File: config.mk
export PLATFORM = ihp-sg13g2
export DESIGN_NAME = fifomem_rr_ctrl
export DESIGN_NICKNAME = d
export VERILOG_FILES = /design/src/rtl/fifomem_rr_ctrl_pkg.sv /design/src/rtl/fifomem_rr_ctrl_rr_arbiter.sv /design/src/rtl/fifomem_rr_ctrl.sv
export SDC_FILE = /design/constraint.sdc
export NUM_CORES = 1
export LEC_CHECK = 0
export BUFFER_PORTS_ARGS = -buffer_cell sg13g2_buf_2
export CAP_MARGIN = 25
export CORE_MARGIN = 20
export CORE_UTILIZATION = 45
export DETAILED_ROUTE_END_ITERATION = 10
export GPL_TIMING_DRIVEN = 0
export PLACE_DENSITY = 0.83
export SKIP_LAST_GASP = 1
export SYNTH_ARGS = -nofsm -noshare
export SYNTH_HDL_FRONTEND = slang
export SYNTH_SLANG_ARGS = --single-unit
File: constraint.sdc
create_clock -name clk_i -period 3.9 [get_ports clk_i]
set_input_delay 0.975 -clock clk_i [delete_from_list [all_inputs] [get_ports clk_i]]
set_output_delay 0.975 -clock clk_i [all_outputs]
set_load 0.005 [all_outputs]
File: src/rtl/fifomem_rr_ctrl_pkg.sv
// Shared helpers for the round-robin FIFO write-port controller.
package fifomem_rr_ctrl_pkg;

    // Width of a requester index; a single requester still gets one bit.
    function automatic int src_width(input int n);
        return (n > 1) ? $clog2(n) : 1;
    endfunction

endpackage

File: src/rtl/fifomem_rr_ctrl_rr_arbiter.sv
// Combinational round-robin arbiter: first requester at or above prio wins, wrapping.
module rr_arbiter
    import fifomem_rr_ctrl_pkg::*;
#(
    parameter  int NUM_REQ = 4,
    localparam int IDX_W   = src_width(NUM_REQ)
) (
    input  logic [NUM_REQ-1:0] req,
    input  logic [IDX_W-1:0]   prio,
    output logic [NUM_REQ-1:0] grant,
    output logic [IDX_W-1:0]   grant_idx
);

    logic found;

    always_comb begin
        int k;
        grant     = '0;
        grant_idx = '0;
        found     = 1'b0;
        k         = 0;
        for (int off = 0; off < NUM_REQ; off++) begin
            k = int'(prio) + off;
            if (k >= NUM_REQ) begin
                k = k - NUM_REQ;
            end
            if (!found && req[k]) begin
                found     = 1'b1;
                grant[k]  = 1'b1;
                grant_idx = IDX_W'(k);
            end
        end
    end

endmodule

File: src/rtl/fifomem_rr_ctrl.sv
// Shares one FIFO memory write port among NUM_REQ requesters (round-robin) and
// presents the FIFO head on a valid/ready read port tagged with its source index.
module fifomem_rr_ctrl
    import fifomem_rr_ctrl_pkg::*;
#(
    parameter  int DATA_WIDTH = 16,
    parameter  int ADDR_WIDTH = 4,
    parameter  int NUM_REQ    = 4,
    parameter  int AF_THRESH  = 2,
    localparam int SRC_W      = src_width(NUM_REQ)
) (
    input  logic                          clk_i,
    input  logic                          reset_i,
    input  logic [NUM_REQ-1:0]            req_valid_i,
    input  logic [NUM_REQ*DATA_WIDTH-1:0] req_data_i,
    output logic [NUM_REQ-1:0]            req_ready_o,
    output logic                          rd_valid_o,
    output logic [DATA_WIDTH-1:0]         rd_data_o,
    output logic [SRC_W-1:0]              rd_src_o,
    input  logic                          rd_ready_i,
    output logic [ADDR_WIDTH:0]           fill_o,
    output logic                          almost_full_o,
    output logic                          mem_wr_en_o,
    output logic [ADDR_WIDTH-1:0]         mem_waddr_o,
    output logic [DATA_WIDTH+SRC_W-1:0]   mem_wdata_o,
    output logic [ADDR_WIDTH-1:0]         mem_raddr_o,
    input  logic [DATA_WIDTH+SRC_W-1:0]   mem_rdata_i
);

    localparam int                  DEPTH     = 2 ** ADDR_WIDTH;
    localparam logic [ADDR_WIDTH:0] DEPTH_V   = (ADDR_WIDTH + 1)'(DEPTH);
    localparam bit                  AF_ALWAYS = (AF_THRESH >= DEPTH);
    localparam logic [ADDR_WIDTH:0] AF_LIM    = (ADDR_WIDTH + 1)'(AF_THRESH);

    logic [ADDR_WIDTH:0] wptr;
    logic [ADDR_WIDTH:0] rptr;
    logic [SRC_W-1:0]    prio;
    logic [ADDR_WIDTH:0] raw_fill;
    logic [ADDR_WIDTH:0] free_cnt;
    logic                full;
    logic                empty;
    logic [NUM_REQ-1:0]  grant;
    logic [SRC_W-1:0]    grant_idx;
    logic [SRC_W-1:0]    next_prio;
    logic                accept;
    logic                pop;

    rr_arbiter #(
        .NUM_REQ (NUM_REQ)
    ) u_arb (
        .req       (req_valid_i),
        .prio      (prio),
        .grant     (grant),
        .grant_idx (grant_idx)
    );

    // Extra pointer MSB tells full (difference == DEPTH) from empty (difference == 0).
    assign raw_fill = wptr - rptr;
    assign full     = (raw_fill == DEPTH_V);
    assign empty    = (raw_fill == '0);

    assign fill_o        = reset_i ? '0 : raw_fill;
    assign free_cnt      = DEPTH_V - fill_o;
    assign almost_full_o = AF_ALWAYS || (free_cnt <= AF_LIM);

    assign req_ready_o = grant & {NUM_REQ{~full & ~reset_i}};
    assign accept      = |req_ready_o;
    assign next_prio   = (grant_idx == SRC_W'(NUM_REQ - 1)) ? '0 : grant_idx + 1'b1;

    assign mem_wr_en_o = accept;
    assign mem_waddr_o = wptr[ADDR_WIDTH-1:0];
    assign mem_wdata_o = {grant_idx, req_data_i[grant_idx*DATA_WIDTH +: DATA_WIDTH]};

    // Head comes straight from memory at rptr; it only moves on a pop.
    assign rd_valid_o  = ~empty & ~reset_i;
    assign mem_raddr_o = rptr[ADDR_WIDTH-1:0];
    assign rd_data_o   = mem_rdata_i[DATA_WIDTH-1:0];
    assign rd_src_o    = mem_rdata_i[DATA_WIDTH +: SRC_W];
    assign pop         = rd_valid_o & rd_ready_i;

    always_ff @(posedge clk_i) begin
        if (reset_i) begin
            wptr <= '0;
            rptr <= '0;
            prio <= '0;
        end else begin
            if (accept) begin
                wptr <= wptr + 1'b1;
                prio <= next_prio;
            end
            if (pop) begin
                rptr <= rptr + 1'b1;
            end
        end
    end

endmodule

File: ihp-sg13g2_excerpts/config.mk
# From ihp-sg13g2/config.mk (excerpt)
# A value set with ?= is a default, which the design's own settings replace.
export DONT_USE_CELLS += \
sg13g2_lgcp_1 \
sg13g2_sighold \
sg13g2_slgcp_1 \
sg13g2_dfrbp_2
export MIN_ROUTING_LAYER    ?= Metal2
export MAX_ROUTING_LAYER    ?= Metal5
File: ihp-sg13g2_excerpts/tech.lef
# From ihp-sg13g2/lef/sg13g2_tech.lef (excerpt)
LAYER Metal1
  TYPE ROUTING ;
  DIRECTION HORIZONTAL ;
  PITCH 0.42 ;
  WIDTH 0.16 ;
END Metal1
LAYER Metal2
  TYPE ROUTING ;
  DIRECTION VERTICAL ;
  PITCH 0.48 ;
  WIDTH 0.20 ;
END Metal2
LAYER Metal3
  TYPE ROUTING ;
  DIRECTION HORIZONTAL ;
  PITCH 0.42 ;
  WIDTH 0.20 ;
END Metal3
LAYER Metal4
  TYPE ROUTING ;
  DIRECTION VERTICAL ;
  PITCH 0.48 ;
  WIDTH 0.20 ;
END Metal4
LAYER Metal5
  TYPE ROUTING ;
  DIRECTION HORIZONTAL ;
  PITCH 0.42 ;
  WIDTH 0.20 ;
END Metal5
# From ihp-sg13g2/lef/sg13g2_stdcell.lef (excerpt)
SITE CoreSite
  CLASS CORE ;
  SIZE 0.48 BY 3.78 ;
END CoreSite
File: ihp-sg13g2_excerpts/setRC.tcl
# From ihp-sg13g2/setRC.tcl (excerpt)
# Resistance in kohm and capacitance in pF, per um of wire. Final timing uses extracted values instead.
set_layer_rc -layer Metal2 -resistance 2.53519E-03 -capacitance 1.69121E-04
set_layer_rc -layer Metal3 -resistance 1.54329E-03 -capacitance 1.82832E-04
set_layer_rc -layer Metal4 -resistance 6.31424E-04 -capacitance 1.66454E-04
set_layer_rc -layer Metal5 -resistance 6.84051E-04 -capacitance 8.57431E-05
set_wire_rc -signal -resistance 2.07259E-03 -capacitance 1.73072E-04
set_wire_rc -clock -resistance 2.48603E-03 -capacitance 1.44812E-04
File: ihp-sg13g2_excerpts/cells.lib
/* An excerpt, not the whole library; the values are those that the flow read. It holds, for a
   selection of cell families, the type with the most total area after synthesis (run 1). Some cells
   of the worst setup path after synthesis (run 1) are included. Some of that path's arcs have their
   delay table, in full. Of an arc's conditions, only those that set its delay on the path are kept.
   Everything else is left out. */
/* ihp-sg13g2/lib/sg13g2_stdcell_typ_1p20V_25C.lib */
library (sg13g2_stdcell_typ_1p20V_25C) {
  delay_model : table_lookup;
  capacitive_load_unit (1,pf);
  leakage_power_unit : "1pW";
  time_unit : "1ns";
  voltage_unit : "1V";
  nom_temperature : 25;
  nom_voltage : 1.2;
  operating_conditions (sg13g2_stdcell_typ_1p20V_25C) {
    process : 1;
    temperature : 25;
    voltage : 1.2;
  }
  lu_table_template (TIMING_DELAY_7x7ds1) {
    variable_1 : input_net_transition;
    variable_2 : total_output_net_capacitance;
  }
  cell (sg13g2_buf_1) {
    area : 7.2576;
    cell_leakage_power : 110.317;
    pin (X) {
      direction : "output";
      function : "A";
      max_capacitance : 0.3;
    }
    pin (A) {
      direction : "input";
      capacitance : 0.00226339;
    }
  }
  cell (sg13g2_dfrbpq_1) {
    area : 48.9888;
    cell_leakage_power : 510.516;
    pin (Q) {
      direction : "output";
      function : "IQ";
      max_capacitance : 0.3;
    }
    pin (CLK) {
      direction : "input";
      capacitance : 0.00276968;
    }
    pin (D) {
      direction : "input";
      capacitance : 0.00141962;
    }
    pin (RESET_B) {
      direction : "input";
      capacitance : 0.00508666;
    }
    ff (IQ,IQN) {
      clear : "RESET_B'";
      clocked_on : "CLK";
      next_state : "D";
    }
  }
  cell (sg13g2_inv_2) {
    area : 7.2576;
    pin (Y) {
      direction : "output";
      function : "!(A)";
      max_capacitance : 0.6;
      timing () {
        related_pin : "A";
        timing_sense : negative_unate;
        timing_type : combinational;
        cell_rise (TIMING_DELAY_7x7ds1) {
          index_1 ("0.0186, 0.0966, 0.174, 0.3294, 0.6408, 1.263, 2.5074");
          index_2 ("0.001, 0.0468, 0.078, 0.1296, 0.216, 0.36, 0.6");
          values ( \
            "0.0178818, 0.0843021, 0.127549, 0.198992, 0.318416, 0.517816, 0.849262", \
            "0.0336635, 0.126716, 0.171697, 0.243441, 0.362913, 0.562381, 0.893961", \
            "0.0413265, 0.160105, 0.210484, 0.285225, 0.40538, 0.604393, 0.936297", \
            "0.0504743, 0.212087, 0.275556, 0.362528, 0.490817, 0.692684, 1.02415", \
            "0.0607632, 0.287058, 0.372857, 0.486796, 0.641531, 0.862875, 1.20346", \
            "0.0707555, 0.383972, 0.507, 0.661913, 0.86813, 1.14253, 1.5285", \
            "0.0768273, 0.504002, 0.678295, 0.903117, 1.18919, 1.56176, 2.05379" \
          );
        }
      }
    }
    pin (A) {
      direction : "input";
      capacitance : 0.00567488;
    }
  }
  cell (sg13g2_mux4_1) {
    area : 38.1024;
    cell_leakage_power : 464.975;
    pin (X) {
      direction : "output";
      function : "(A0*(!S0*!S1))+(A1*(S0*!S1))+(A2*(!S0*S1))+(A3*(S0*S1))";
      max_capacitance : 0.3;
    }
    pin (A0) {
      direction : "input";
      capacitance : 0.0027824;
    }
    pin (A1) {
      direction : "input";
      capacitance : 0.00275974;
    }
    pin (A2) {
      direction : "input";
      capacitance : 0.00278105;
    }
    pin (A3) {
      direction : "input";
      capacitance : 0.00284281;
    }
    pin (S0) {
      direction : "input";
      capacitance : 0.00824878;
    }
    pin (S1) {
      direction : "input";
      capacitance : 0.00501805;
    }
  }
  cell (sg13g2_o21ai_1) {
    area : 9.072;
    pin (Y) {
      direction : "output";
      function : "!((A1+A2)*B1)";
      max_capacitance : 0.3;
      timing () {
        related_pin : "B1";
        timing_sense : negative_unate;
        timing_type : combinational;
        when : "(!A1 * A2)";
        cell_fall (TIMING_DELAY_7x7ds1) {
          index_1 ("0.0186, 0.0966, 0.174, 0.3294, 0.6408, 1.263, 2.5074");
          index_2 ("0.001, 0.0234, 0.039, 0.0648, 0.108, 0.18, 0.3");
          values ( \
            "0.0305325, 0.125421, 0.189685, 0.295857, 0.473533, 0.769475, 1.2627", \
            "0.0513187, 0.164905, 0.230136, 0.336448, 0.514298, 0.81075, 1.30396", \
            "0.0623565, 0.198658, 0.268314, 0.376429, 0.554242, 0.850408, 1.34397", \
            "0.0764785, 0.250706, 0.332275, 0.450627, 0.633447, 0.929889, 1.42266", \
            "0.0946925, 0.325776, 0.429484, 0.57201, 0.778373, 1.08925, 1.58432", \
            "0.116567, 0.429012, 0.565673, 0.750947, 1.00547, 1.36629, 1.89842", \
            "0.139551, 0.558188, 0.747135, 0.995308, 1.33004, 1.78661, 2.42144" \
          );
        }
      }
    }
    pin (A1) {
      direction : "input";
      capacitance : 0.00337155;
    }
    pin (A2) {
      direction : "input";
      capacitance : 0.0033406;
    }
    pin (B1) {
      direction : "input";
      capacitance : 0.00320963;
    }
  }
}
Word-level counts from Yosys, hierarchy flattened
Cells that the tools add are included.
- register bits after elaboration: 12
- latch bits: 0
- memory bits (writable): 0
- ROM bits: 0
- input port bits: 89
- word-level logic and storage cells: 90
- memories: 0
- $add $sub $neg: 12
- $mul: 0
- divide/modulo/power cells: 0
- order comparisons: 13
- equal/unequal tests: 2
- shift-type cells: 1
- mux-type cells: 37
- bitwise operators: 10
- reductions and logical operators: 12
- operators with widths (cell ; count):
    32-bit by 1-bit greater-or-equal comparator with 1-bit output, second input constant ; 4
    32-bit by 4-bit < comparator with 1-bit output, second input constant ; 4
    32-bit 2-to-1 mux ; 4
    32-bit by 4-bit greater-or-equal comparator with 1-bit output, second input constant ; 3
    32-bit by 4-bit subtractor with 32-bit output, second input constant ; 3
    64-bit by 7-bit variable part select with 16-bit output ; 1
    4-bit 2-to-1 mux ; 4
    1-bit 2-to-1 mux ; 15
    4-bit bitwise OR ; 3
    5-bit by 1-bit adder with 5-bit output, second input constant ; 2
    2-bit 2-to-1 mux ; 5
    1-bit binary-select mux with 2-bit select ; 4
    1-bit demux with 2-bit select ; 4
    1-bit logical AND ; 7
    2-bit by 2-bit adder with 3-bit output, second input constant ; 2
    5-bit == test, second input constant ; 1
    5-bit by 2-bit <= comparator with 1-bit output, second input constant ; 1
    5-bit zero test ; 1
    5-bit 2-to-1 mux ; 1
    5-bit subtractor ; 1
    5-bit subtractor, first input constant ; 1
    4-bit bitwise AND ; 1
    4-bit OR reduction ; 1
    2-bit by 3-bit subtractor with 4-bit output, second input constant ; 1
    7 further kinds ; 13

Depth between registers and ports, before layout
Gate-level depths: netlist (run 1).
- depth after elaboration: 17
- mapped depth: 9
- gate-level depth less buffers: 6

By module
Synthesis (run 1) repeated with hierarchy kept, for this count alone.
- cells, all modules: 209
- area, all modules: 2984.7 µm²
- modules (own cells, without submodules) (module ; times used ; cells an instance ; area an instance (µm²)):
    fifomem_rr_ctrl ; 1 ; 178 ; 2687.1
    rr_arbiter ; 1 ; 31 ; 297.6

Least setup slack after synthesis (run 1)
No wires, ideal clock.
- kind: input-to-output
- start point: input req_valid_i[0]
- end point: output mem_wdata_o[12]
- arrival: 1.937 ns
- slack: 0.988 ns
- cell stages on the path: 7
- buffers on the path: 1
- cells stage by stage: inv_1 > o21ai_1 > a21oi_1 > o21ai_1 > inv_2 > buf_2 > mux4_1
- cells in the longest elaborated chain, start to end: 14
- elaborated cells between the ends (all ways): 26
- ends and longest elaborated chain (what ; RTL line ; RTL):
    start, declared ; fifomem_rr_ctrl.sv:14 ; input logic [NUM_REQ-1:0] req_valid_i,
    1-bit binary-select mux with 2-bit select ; fifomem_rr_ctrl_rr_arbiter.sv:27 ; if (!found && req[k]) begin
    1-bit 2-to-1 mux (not written as such) (2 in a row) ; fifomem_rr_ctrl_rr_arbiter.sv:27 ;
    1-bit 2-to-1 mux ; fifomem_rr_ctrl_rr_arbiter.sv:27 ;
    1-bit zero test ; fifomem_rr_ctrl_rr_arbiter.sv:27 ;
    1-bit logical AND ; fifomem_rr_ctrl_rr_arbiter.sv:27 ;
    1-bit 2-to-1 mux ; fifomem_rr_ctrl_rr_arbiter.sv:27 ;
    1-bit zero test ; fifomem_rr_ctrl_rr_arbiter.sv:27 ;
    1-bit logical AND ; fifomem_rr_ctrl_rr_arbiter.sv:27 ;
    1-bit 2-to-1 mux ; fifomem_rr_ctrl_rr_arbiter.sv:27 ;
    1-bit zero test ; fifomem_rr_ctrl_rr_arbiter.sv:27 ;
    1-bit logical AND ; fifomem_rr_ctrl_rr_arbiter.sv:27 ;
    2-bit 2-to-1 mux * ; fifomem_rr_ctrl_rr_arbiter.sv:27 ;
    via mem_wdata_o[16] ; fifomem_rr_ctrl.sv:25 ; output logic [DATA_WIDTH+SRC_W-1:0] mem_wdata_o,
    64-bit by 7-bit variable part select with 16-bit output * ; fifomem_rr_ctrl.sv:72 ; assign mem_wdata_o = {grant_idx, req_data_i[grant_idx*DATA_WIDTH +: DATA_WIDTH]};
    end, declared ; fifomem_rr_ctrl.sv:25 ;
Mark *: on every way through the listed nets, which the timed path passes. The rest lies on a longest branch. The select of a mux whose other input is x is not followed.

Worst setup path after layout (run 1)
- start point: input req_valid_i[0]
- end point: output mem_wdata_o[6]
- cells in the longest elaborated chain, start to end: 14
- elaborated cells between the ends (all ways): 26
- ends and longest elaborated chain (what ; RTL line):
    1-bit binary-select mux with 2-bit select ; fifomem_rr_ctrl_rr_arbiter.sv:27
    1-bit 2-to-1 mux (not written as such) (2 in a row) ; fifomem_rr_ctrl_rr_arbiter.sv:27
    1-bit 2-to-1 mux ; fifomem_rr_ctrl_rr_arbiter.sv:27
    1-bit zero test ; fifomem_rr_ctrl_rr_arbiter.sv:27
    1-bit logical AND ; fifomem_rr_ctrl_rr_arbiter.sv:27
    1-bit 2-to-1 mux ; fifomem_rr_ctrl_rr_arbiter.sv:27
    1-bit zero test ; fifomem_rr_ctrl_rr_arbiter.sv:27
    1-bit logical AND ; fifomem_rr_ctrl_rr_arbiter.sv:27
    1-bit 2-to-1 mux ; fifomem_rr_ctrl_rr_arbiter.sv:27
    1-bit zero test ; fifomem_rr_ctrl_rr_arbiter.sv:27
    1-bit logical AND ; fifomem_rr_ctrl_rr_arbiter.sv:27
    2-bit 2-to-1 mux * ; fifomem_rr_ctrl_rr_arbiter.sv:27
    64-bit by 7-bit variable part select with 16-bit output * ; fifomem_rr_ctrl.sv:72
Every way passes the cells marked *; elsewhere a longest branch is shown, timed or not. The select of a mux whose other input is x is not followed.

Use of the excerpt's cells after synthesis (run 1)
- instances and area (library cell ; count ; area of all instances (µm²)):
    mux4_1 ; 16 ; 609.6
    dfrbpq_1 ; 12 ; 587.9
    buf_1 ; 33 ; 239.5
    o21ai_1 ; 12 ; 108.9
    inv_2 ; 1 ; 7.3
    other types (27) ; 146 ; 1489.5
    all cells ; 220 ; 3042.7

Worst setup path after synthesis (run 1), arc by arc
No wires, ideal clock.
- kind: input-to-output
- input arrival: 0.9750 ns
- arcs (library cell ; arc ; edges ; input slew (ns) ; load (pF) ; arc delay (ns) ; arrival at the output (ns)):
    inv_1 ; A -> Y ; fall -> rise ; 0.0000 ; 0.0094 ; 0.0381 ; 1.0131
    o21ai_1 ; A1 -> Y ; rise -> fall ; 0.0426 ; 0.0030 ; 0.0633 ; 1.0765
    a21oi_1 ; A2 -> Y ; fall -> rise ; 0.0405 ; 0.0033 ; 0.0765 ; 1.1530
    o21ai_1 ; B1 -> Y ; rise -> fall ; 0.0590 ; 0.0118 ; 0.0918 ; 1.2447
    inv_2 ; A -> Y ; fall -> rise ; 0.0858 ; 0.0813 ; 0.1702 ; 1.4149
    buf_2 ; A -> X ; rise -> rise ; 0.1731 ; 0.0866 ; 0.2459 ; 1.6607
    mux4_1 ; S0 -> X ; rise -> fall ; 0.1850 ; 0.0050 ; 0.2767 ; 1.9375
- arrival: 1.9375 ns
- data required time: 2.9250 ns
- slack: 0.9875 ns

==> flow_summary.toml, run 1 <==
[setup_path]
cp-end-kind = "output pin"
r2r-end = "wptr[3]"
crit_arrival_ns = 2.68
r2r_slack_ns = 1.86
cp-start-kind = "primary input"
crit_type = "in2out"
worst_r2r_path_depth = 10
crit_path_end = "mem_wdata_o[6]"
rr_startpoint = "rptr[0]"
startpoint = "req_valid_i[0]"
cp.required_ns = 2.92
cp_max_fo = 8

[place]
port_buffers = 125
routabilityCongestion = 0.4905
dpl_cell_area_um2 = 4351
place_hpwl_um = 8911
dp_slack_ns = 0.2600

[global_route]
grt_pass1_vias = 2051
antenna_found_initial = 0
track_usage_pct = 8.720
grt_pass1_wl_um = 14400
grtUsagemetal3_pct = 13.37
grt_overflow = 0
grt_use_metal4_pct = 0
grt_busiest_layer = "Metal2"
grt.metal2_usage_pct = 22.64
grt_max_degree = 9

[clock_tree]
cts.sinks = 12
cts_hold_buf = 0
cts_tree = "built"
clk_latency_ns = 0.18
cts_setup_buffers = 0
clk_path_buf_depth = 2
ctsResizeCount = 0
numCtsBuffers = 3
clkTransAtPathRegs_ns = 0.04
h-tree-depth = 1
cts_root_buf = "buf_4"

[timing]
slew_viol_final = 0
clock_skew_ns = 0.0003342
relSlewSlack_pct = 85.95
rsz0062_at_grt = "false"
fin_tns_setup_ns = 0
worst_slack_ns = 0.2464
hold_ws_ns = 0.4089
setup_violations = 0
max_freq_mhz = 273.7
hold_viol = 0
worst_pin_slew_ns = 0.3522
drv_fanout = 0
min_period_ns = 3.654
min_period_over_period_pct = 93.68

[power_and_ir_drop]
leakage_nw = 158.9
power_density_nw_per_um2 = 119.4
peakVddDrop_uv = 2569

[synth]
synth_cell_types = 32
syn_inst = 220
yosysSeqAreaShare_pct = 19.32
syn_area_um2 = 3043
ys_warn_count = 1
synth-seq-cells = 12
syn_area_per_cell_um2 = 13.83

[drt]
first_iter_violations = 182
num_vias = 2004
ant_nets = 0
via_per_inst = 5.387
wire_per_inst_um = 27.03
drc = 0
first_pass_iters = 4
finalWirelength_um = 10060

[cells_and_area]
drive_gt1_share_pct = 37.90
final_util_pct = 67.84
n_antenna_cell = 0
final_area_um2 = 4394
nNetsFinal = 463
syn2layout_area_growth_pct = 44.42

[outcome]
status = "completed"

[die]
core_um2 = 6477
tap_cells = 0
start_util_pct = 46.97
die-area_um2 = 14940
ios = 145
die_w_um = 122.2
rows = 21
die_y_um = 122.2

[flow_run]
cap_violations = 0

[worst_hold_path]
min_path_type = "reg2reg"
-- synthesized netlist by cell type (all sizes together) --
master,count,area [um^2]
a21o,3,38.10
a21oi,10,90.72
a221oi,4,58.06
a22oi,2,21.70
and3,1,12.70
and4,2,29.03
buf,40,355.6
dfrbpq,12,587.9
inv,17,94.35
mux2,10,181.4
mux4,16,609.6
nand2,9,65.32
nand2b,11,99.79
nand3,5,45.36
nand4,2,21.77
nor2,23,166.9
nor2b,8,76.20
nor3,10,90.72
nor4,10,119.8
o21ai,12,108.9
or2,3,30.84
or3,1,14.52
tiehi,1,7.258
xnor2,3,43.55
xor2,5,72.58
-- layout by cell type, fill, tap and decap left out, drive strengths merged --
cell type	n
a21o	3
a21oi	10
a221oi	4
a22oi	2
and3	1
and4	2
buf	181
dfrbpq	12
inv	17
mux2	10
mux4	16
nand2	9
nand2b	11
nand3	5
nand4	2
nor2	23
nor2b	8
nor3	10
nor4	10
o21ai	12
or2	3
or3	1
tiehi	12
xnor2	3
xor2	5
-- how the worst min path moves through the flow --
stage | slack (ns) | endpoint | cells after the start | from
after floorplan | 0.34 | prio[0] | 2 | prio[0]
after global placement | 0.40 | wptr[0] | 2 | wptr[0]
after detailed placement | 0.39 | prio[1] | 3 | prio[1]
after CTS | 0.41 | prio[1] | 3 | prio[1]
after global routing | 0.45 | prio[1] | 3 | prio[1]
final | 0.41 | prio[1] | 3 | prio[1]
-- sequential cells by signal (all words and copies together) (netlist names) --
signal	cells
rptr	5
wptr	5
prio	2
-- layout make-up --
type	instances	area, um^2
Buffer	40	355.6
Clock buffer	3	43.55
Fill cell	350	2083
Inverter	17	94.35
Multi-Input combinational cell	150	1998
Sequential cell	12	587.9
Tie cell	12	87.09
Timing Repair Buffer	138	1228
-- metal layers --
metal   up-vias  wire length (um)
Metal5        -                 0
Metal4        0               141
Metal3       34              4473
Metal2      900              5439
Metal1     1070                 -
-- power by group --
group	internal [W]	switching, W
registers	0.000178	0.00000637
clock network	0.0000284	0.0000276
logic	0.000165	0.000119
total	0.000371	0.000153
-- cell families (layout without fill, tap and decap cells) --
logic type | count (synthesis) | after routing | synth area share [%]
simple gates | 85 | 85 | 25.40
buf+inv | 57 | 198 | 14.79
compound gates | 31 | 31 | 10.43
mux | 26 | 26 | 26.00
flops | 12 | 12 | 19.32
xor+xnor | 8 | 8 | 3.816
other cells | 1 | 12 | 0.2385
-- metrics by stage --
| stage | total power, W | instances |
|---|---|---|
| after detailed placement | 0.0004680 | 369 |
| after global routing | 0.0005537 | 372 |
| after global placement | 0.0004547 | 356 |
| after CTS | 0.0005255 | 372 |
| final | 0.0005245 | 372 |
| after floorplan | 0.0003612 | 231 |
-- critical path, stage by stage --
cell and delay, ns:
buf_2 0.09, inv_1 0.07, o21ai_1 0.07, a21oi_1 0.09
o21ai_1 0.11, inv_2 0.06, buf_1 0.30, buf_2 0.19
buf_1 0.31, mux4_1 0.31, buf_2 0.09
Power figures use the tool's default switching activity.
==> run 2: changes to the inputs <==
--- a/config.mk
+++ b/config.mk
@@ -7,11 +7,14 @@
 export LEC_CHECK = 0
 export BUFFER_PORTS_ARGS = -buffer_cell sg13g2_buf_2
 export CAP_MARGIN = 25
+export CELL_PAD_IN_SITES_DETAIL_PLACEMENT = 1
+export CELL_PAD_IN_SITES_GLOBAL_PLACEMENT = 2
 export CORE_MARGIN = 20
-export CORE_UTILIZATION = 45
+export CORE_UTILIZATION = 25
 export DETAILED_ROUTE_END_ITERATION = 10
 export GPL_TIMING_DRIVEN = 0
-export PLACE_DENSITY = 0.83
+export PLACE_DENSITY = 0.85
+export REMOVE_ABC_BUFFERS = 1
 export SKIP_LAST_GASP = 1
 export SYNTH_ARGS = -nofsm -noshare
 export SYNTH_HDL_FRONTEND = slang
==> run 2 against run 1 <==
  * Clock skew increased by 0.0015 ns
  * Routed wire length grew 1.5%
  * Register-to-register slack gained 0.14 ns
  * Critical path depth fell by 1
  * Cell count down 14%
  * Die area grew 51%
  * Clock power is 2% higher
  * Worst setup slack better by 0.021 ns
  * Via count decreased by 6.2%
  * Sequential power is essentially flat
==> flow_summary.toml, run 2 (synthesized netlist as in run 1, its figures left out) <==
[outcome]
status = "completed"

[setup_path]
cp_max_fo = 8
crit_type = "in2out"
r2r_slack_ns = 2.00
cp-end-kind = "output pin"
worstPathCellList = "buf_2 -> inv_1 -> o21ai_1 -> a21oi_1 -> o21ai_1 -> inv_2 -> buf_1 -> buf_1 -> mux4_1 -> buf_2"
path_buf_inv = 6
critPathTopFamily = "buffers and inverters"
critPathMaxStageDelay_ns = 0.39
cp.required_ns = 2.92
cp-start-kind = "primary input"
crit_arrival_ns = 2.66
slowest_stage = "buf_1"

[drt]
metal4_length_um = 78
wl_metal2_um = 6339
first_iter_violations = 72
drc = 0
finalWirelength_um = 10210
via_per_inst = 5.890
ant_nets = 0
wl_metal3_um = 3753
first_pass_iters = 4
num_vias = 1879
wire_per_inst_um = 32.00

[place]
dp_slack_ns = 0.2608
port_buffers = 108
dpl_cell_area_um2 = 3870
routabilityCongestion = 0.4819
place_hpwl_um = 8826

[timing]
fin_tns_setup_ns = 0
rsz0062_at_grt = "false"
slew_viol_final = 0
max_freq_mhz = 275.3
worst_slack_ns = 0.2674
setup_violations = 0
hold_ws_ns = 0.4038
min_period_ns = 3.633
relSlewSlack_pct = 85.20
worst_pin_slew_ns = 0.3711
hold_viol = 0
clock_skew_ns = 0.001799
min_period_over_period_pct = 93.14
drv_fanout = 0

[cells_and_area]
drive_gt1_share_pct = 36.68
n_antenna_cell = 0
syn2layout_area_growth_pct = 28.62
nNetsFinal = 410
final_common_cell = "buf_2"
final_util_pct = 33.64
final_cell_mix = "108 x buf_2, 23 x nor2_1, 17 x buf_1, 16 x inv_1, 16 x mux4_1"
top_regs = "rptr: 5 flops, wptr: 5 flops, prio: 2 flops"
final_area_um2 = 3914

[power_and_ir_drop]
peakVddDrop_uv = 1053
leakage_nw = 467.8
power_density_nw_per_um2 = 126.1

[flow_run]
cap_violations = 0

[die]
ios = 145
tap_cells = 0
die_w_um = 150.3
die-area_um2 = 22600
start_util_pct = 26.15
core_um2 = 11630
rows = 28
die_y_um = 150.3

[clock_tree]
numCtsBuffers = 3
cts.sinks = 12
cts_tree = "built"
clk_latency_ns = 0.18
ctsResizeCount = 0
cts_setup_buffers = 0
clk_path_buf_depth = 2
cts_root_buf = "buf_4"
h-tree-depth = 1
clkTransAtPathRegs_ns = 0.05
cts_hold_buf = 0

[worst_hold_path]
min_path_type = "reg2reg"

[global_route]
grt_max_degree = 9
track_usage_pct = 5.640
grt_overflow = 0
grt_pass1_wl_um = 13980
antenna_found_initial = 0
grt_pass1_vias = 1917
[run 2: changes by cell type in the layout (fill, tap and decap cells not counted)]
| cell | delta |
|---|---|
| buf_4 | -3 |
| buf_2 | -20 |
| buf_16 | -1 |
| buf_1 | -29 |
[run 2: power by group]
group	total, W	internal, W	switching (W)
combinational	0.000252	0.000141	0.000111
sequential	0.000185	0.000178	0.00000633
clock	0.0000572	0.0000284	0.0000284
total	0.000494	0.000347	0.000146
[run 2: worst paths after layout]
kind / startpoint / endpoint / cells after the start
hold reg to reg: prio[0] / prio[0] / 2
setup reg to reg: rptr[0] / wptr[4] / 8
hold / removal: prio[0] / prio[0] / 2
setup / recovery: req_valid_i[0] / mem_wdata_o[15] / 10
[run 2: metal layers]
metal / vias up / part of all wire (%) / global-route usage [%]
Metal5: - / 0.35 / 0
Metal3: 28 / 37 / 8.021
Metal2: 878 / 62 / 15.44
Metal4: 8 / 0.76 / 0
Metal1: 965 / - / -
[run 2: layout make-up]
type / instances / area, um^2
clock buffers: 3 / 43.55
fillers: 905 / 7720
inverters: 17 / 94.35
multi-input cells: 150 / 1998
flip-flops and latches: 12 / 587.9
tie cells: 12 / 87.09
repair buffers: 125 / 1103
[run 2: worst reg2reg max path, stage by stage (launching register included)]
cell and delay [ns]:
dfrbpq_1 0.22, buf_1 0.18, nor2b_2 0.19, a221oi_1 0.15, o21ai_1 0.15, buf_1 0.19
o21ai_1 0.22, nor4_1 0.27, mux2_1 0.21
[run 2: stage by stage]
step	instances	total power, W
after floorplan	191	0.0003345
after global placement	299	0.0004291
after detailed placement	316	0.0004408
after CTS	319	0.0004984
after global routing	319	0.0005200
final	319	0.0004935
==> run 3: changes to the inputs <==
--- a/config.mk
+++ b/config.mk
@@ -10,10 +10,11 @@
 export CELL_PAD_IN_SITES_DETAIL_PLACEMENT = 1
 export CELL_PAD_IN_SITES_GLOBAL_PLACEMENT = 2
 export CORE_MARGIN = 20
-export CORE_UTILIZATION = 25
+export CORE_UTILIZATION = 23
 export DETAILED_ROUTE_END_ITERATION = 10
 export GPL_TIMING_DRIVEN = 0
-export PLACE_DENSITY = 0.85
+export HOLD_SLACK_MARGIN = 0.12
+export PLACE_DENSITY = 0.79
 export REMOVE_ABC_BUFFERS = 1
 export SKIP_LAST_GASP = 1
 export SYNTH_ARGS = -nofsm -noshare
==> constraint.sdc (replaced) <==
create_clock -name clk_i -period 3.8 [get_ports clk_i]
set_input_delay 0.95 -clock clk_i [delete_from_list [all_inputs] [get_ports clk_i]]
set_output_delay 0.95 -clock clk_i [all_outputs]
set_load 0.005 [all_outputs]
==> run 3 against run 2 <==
  * Flip-flop and latch count unchanged
  * Die area up 6.4%
  * Non-clock buffer count up 1
  * Utilization down 2.5 points
  * Largest cell class unchanged
  * Clock skew about the same
  * Worst setup slack worse by 0.035 ns
  * Highest routed layer unchanged
  * Critical path type unchanged
==> flow_summary.toml, run 3 (synthesized netlist as in run 1, its figures left out) <==
[outcome]
status = "completed"

[power_and_ir_drop]
peakVddDrop_uv = 811.4
leakage_nw = 529.6
power_density_nw_per_um2 = 130.2

[drt]
drc = 0
wl_metal3_um = 5415
wl_metal2_um = 5037
first_iter_violations = 103
metal4_length_um = 70
num_vias = 1861
wire_per_inst_um = 33.00
ant_nets = 0
first_pass_iters = 4
finalWirelength_um = 10560
via_per_inst = 5.816

[die]
core_um2 = 12580
die_y_um = 155.0
ios = 145
die-area_um2 = 24030
rows = 29
die_w_um = 155.0
start_util_pct = 24.20
tap_cells = 0

[clock_tree]
clk_path_buf_depth = 2
h-tree-depth = 1
clk_latency_ns = 0.17
ctsResizeCount = 0
cts_tree = "built"
numCtsBuffers = 3
cts_setup_buffers = 0
cts_root_buf = "buf_4"
cts_hold_buf = 0
cts.sinks = 12
clkTransAtPathRegs_ns = 0.04

[cells_and_area]
final_cell_mix = "108 x buf_2, 23 x nor2_1, 18 x buf_1, 16 x inv_1, 16 x mux4_1"
final_common_cell = "buf_2"
nNetsFinal = 411
n_antenna_cell = 0
top_regs = "rptr: 5 flops, wptr: 5 flops, prio: 2 flops"
syn2layout_area_growth_pct = 28.86
drive_gt1_share_pct = 36.56

[timing]
setup_violations = 0
drv_fanout = 0
relSlewSlack_pct = 84.40
slew_viol_final = 0
worst_pin_slew_ns = 0.3913
clock_skew_ns = 0.002182
rsz0062_at_grt = "false"
hold_viol = 0
fin_tns_setup_ns = 0
min_period_ns = 3.568
max_freq_mhz = 280.3
worst_slack_ns = 0.2322
min_period_over_period_pct = 93.89

[place]
routabilityCongestion = 0.6350
port_buffers = 108
place_hpwl_um = 9197
dp_slack_ns = 0.2292

[setup_path]
critPathMaxStageDelay_ns = 0.40
slowest_stage = "buf_1"
cp-end-kind = "output pin"
cp-start-kind = "primary input"
crit_type = "in2out"
cp_max_fo = 8
crit_arrival_ns = 2.62
cp.required_ns = 2.85
worstPathCellList = "buf_2 -> inv_1 -> o21ai_1 -> a21oi_1 -> o21ai_1 -> inv_2 -> buf_1 -> buf_1 -> mux4_1 -> buf_2"

[worst_hold_path]
min_path_type = "reg2reg"

[global_route]
grt_pass1_vias = 2026
antenna_found_initial = 0
grt_overflow = 0
grt_max_degree = 9
track_usage_pct = 5.633
grt_pass1_wl_um = 15030

[flow_run]
cap_violations = 0
[run 3: cell types whose count changed in the layout (fill, tap and decap cells not counted), sizes merged]
cell / before / now
buf: 128 / 129
[run 3: path summary, 6_finish.rpt]
| kind | start | end | slack (ns) | depth (start not counted) |
|---|---|---|---|---|
| setup reg to reg | rptr[0] | wptr[4] | 1.85 | 8 |
| hold reg to reg | wptr[3] | wptr[3] | 0.41 | 2 |
| setup / recovery | req_valid_i[0] | mem_wdata_o[5] | 0.23 | 10 |
| hold / removal | wptr[3] | wptr[3] | 0.41 | 2 |
[run 3: power by group]
group	switching, W	internal [W]
clock network	0.0000283	0.0000291
logic	0.000118	0.000145
registers	0.00000672	0.000183
total	0.000153	0.000357
[run 3: critical path, delay by kind of cell]
kind	cells	cell delay [ns]
AO/OA/AOI/OAI	3	0.27
multiplexers	1	0.33
buffers and inverters	6	1.07
[run 3: layout make-up]
class                      instances  area (um^2)
inverter                          17        94.35
tie                               12        87.09
fill                             967         8655
clock buffer                       3        43.55
sequential                        12        587.9
timing repair buffer             126         1110
multi-input combinational        150         1998
[run 3: layer usage]
| layer | vias to the layer above | part of all wire (%) | global-route usage, % |
|---|---|---|---|
| Metal4 | 8 | 0.66 | 0 |
| Metal5 | - | 0.34 | 0 |
| Metal2 | 860 | 48 | 12.95 |
| Metal3 | 24 | 51 | 9.912 |
| Metal1 | 969 | - | - |
[run 3: per-stage QoR]
step | instances | power [W] | cell area (um^2) | utilization (%) | hold WS [ns]
finish | 320 | 0.0005105 | 3921 | 31.18 | 0.4099
global route | 320 | 0.0005405 | 3921 | 31.18 | 0.4351
CTS | 320 | 0.0005154 | 3921 | 31.18 | 0.4171
detailed placement | 317 | 0.0004556 | 3877 | 30.83 | 0.4014
global placement | 299 | 0.0004436 | 3747 | 29.79 | 0.3996
floorplan | 191 | 0.0003433 | 2767 | - | 0.3333
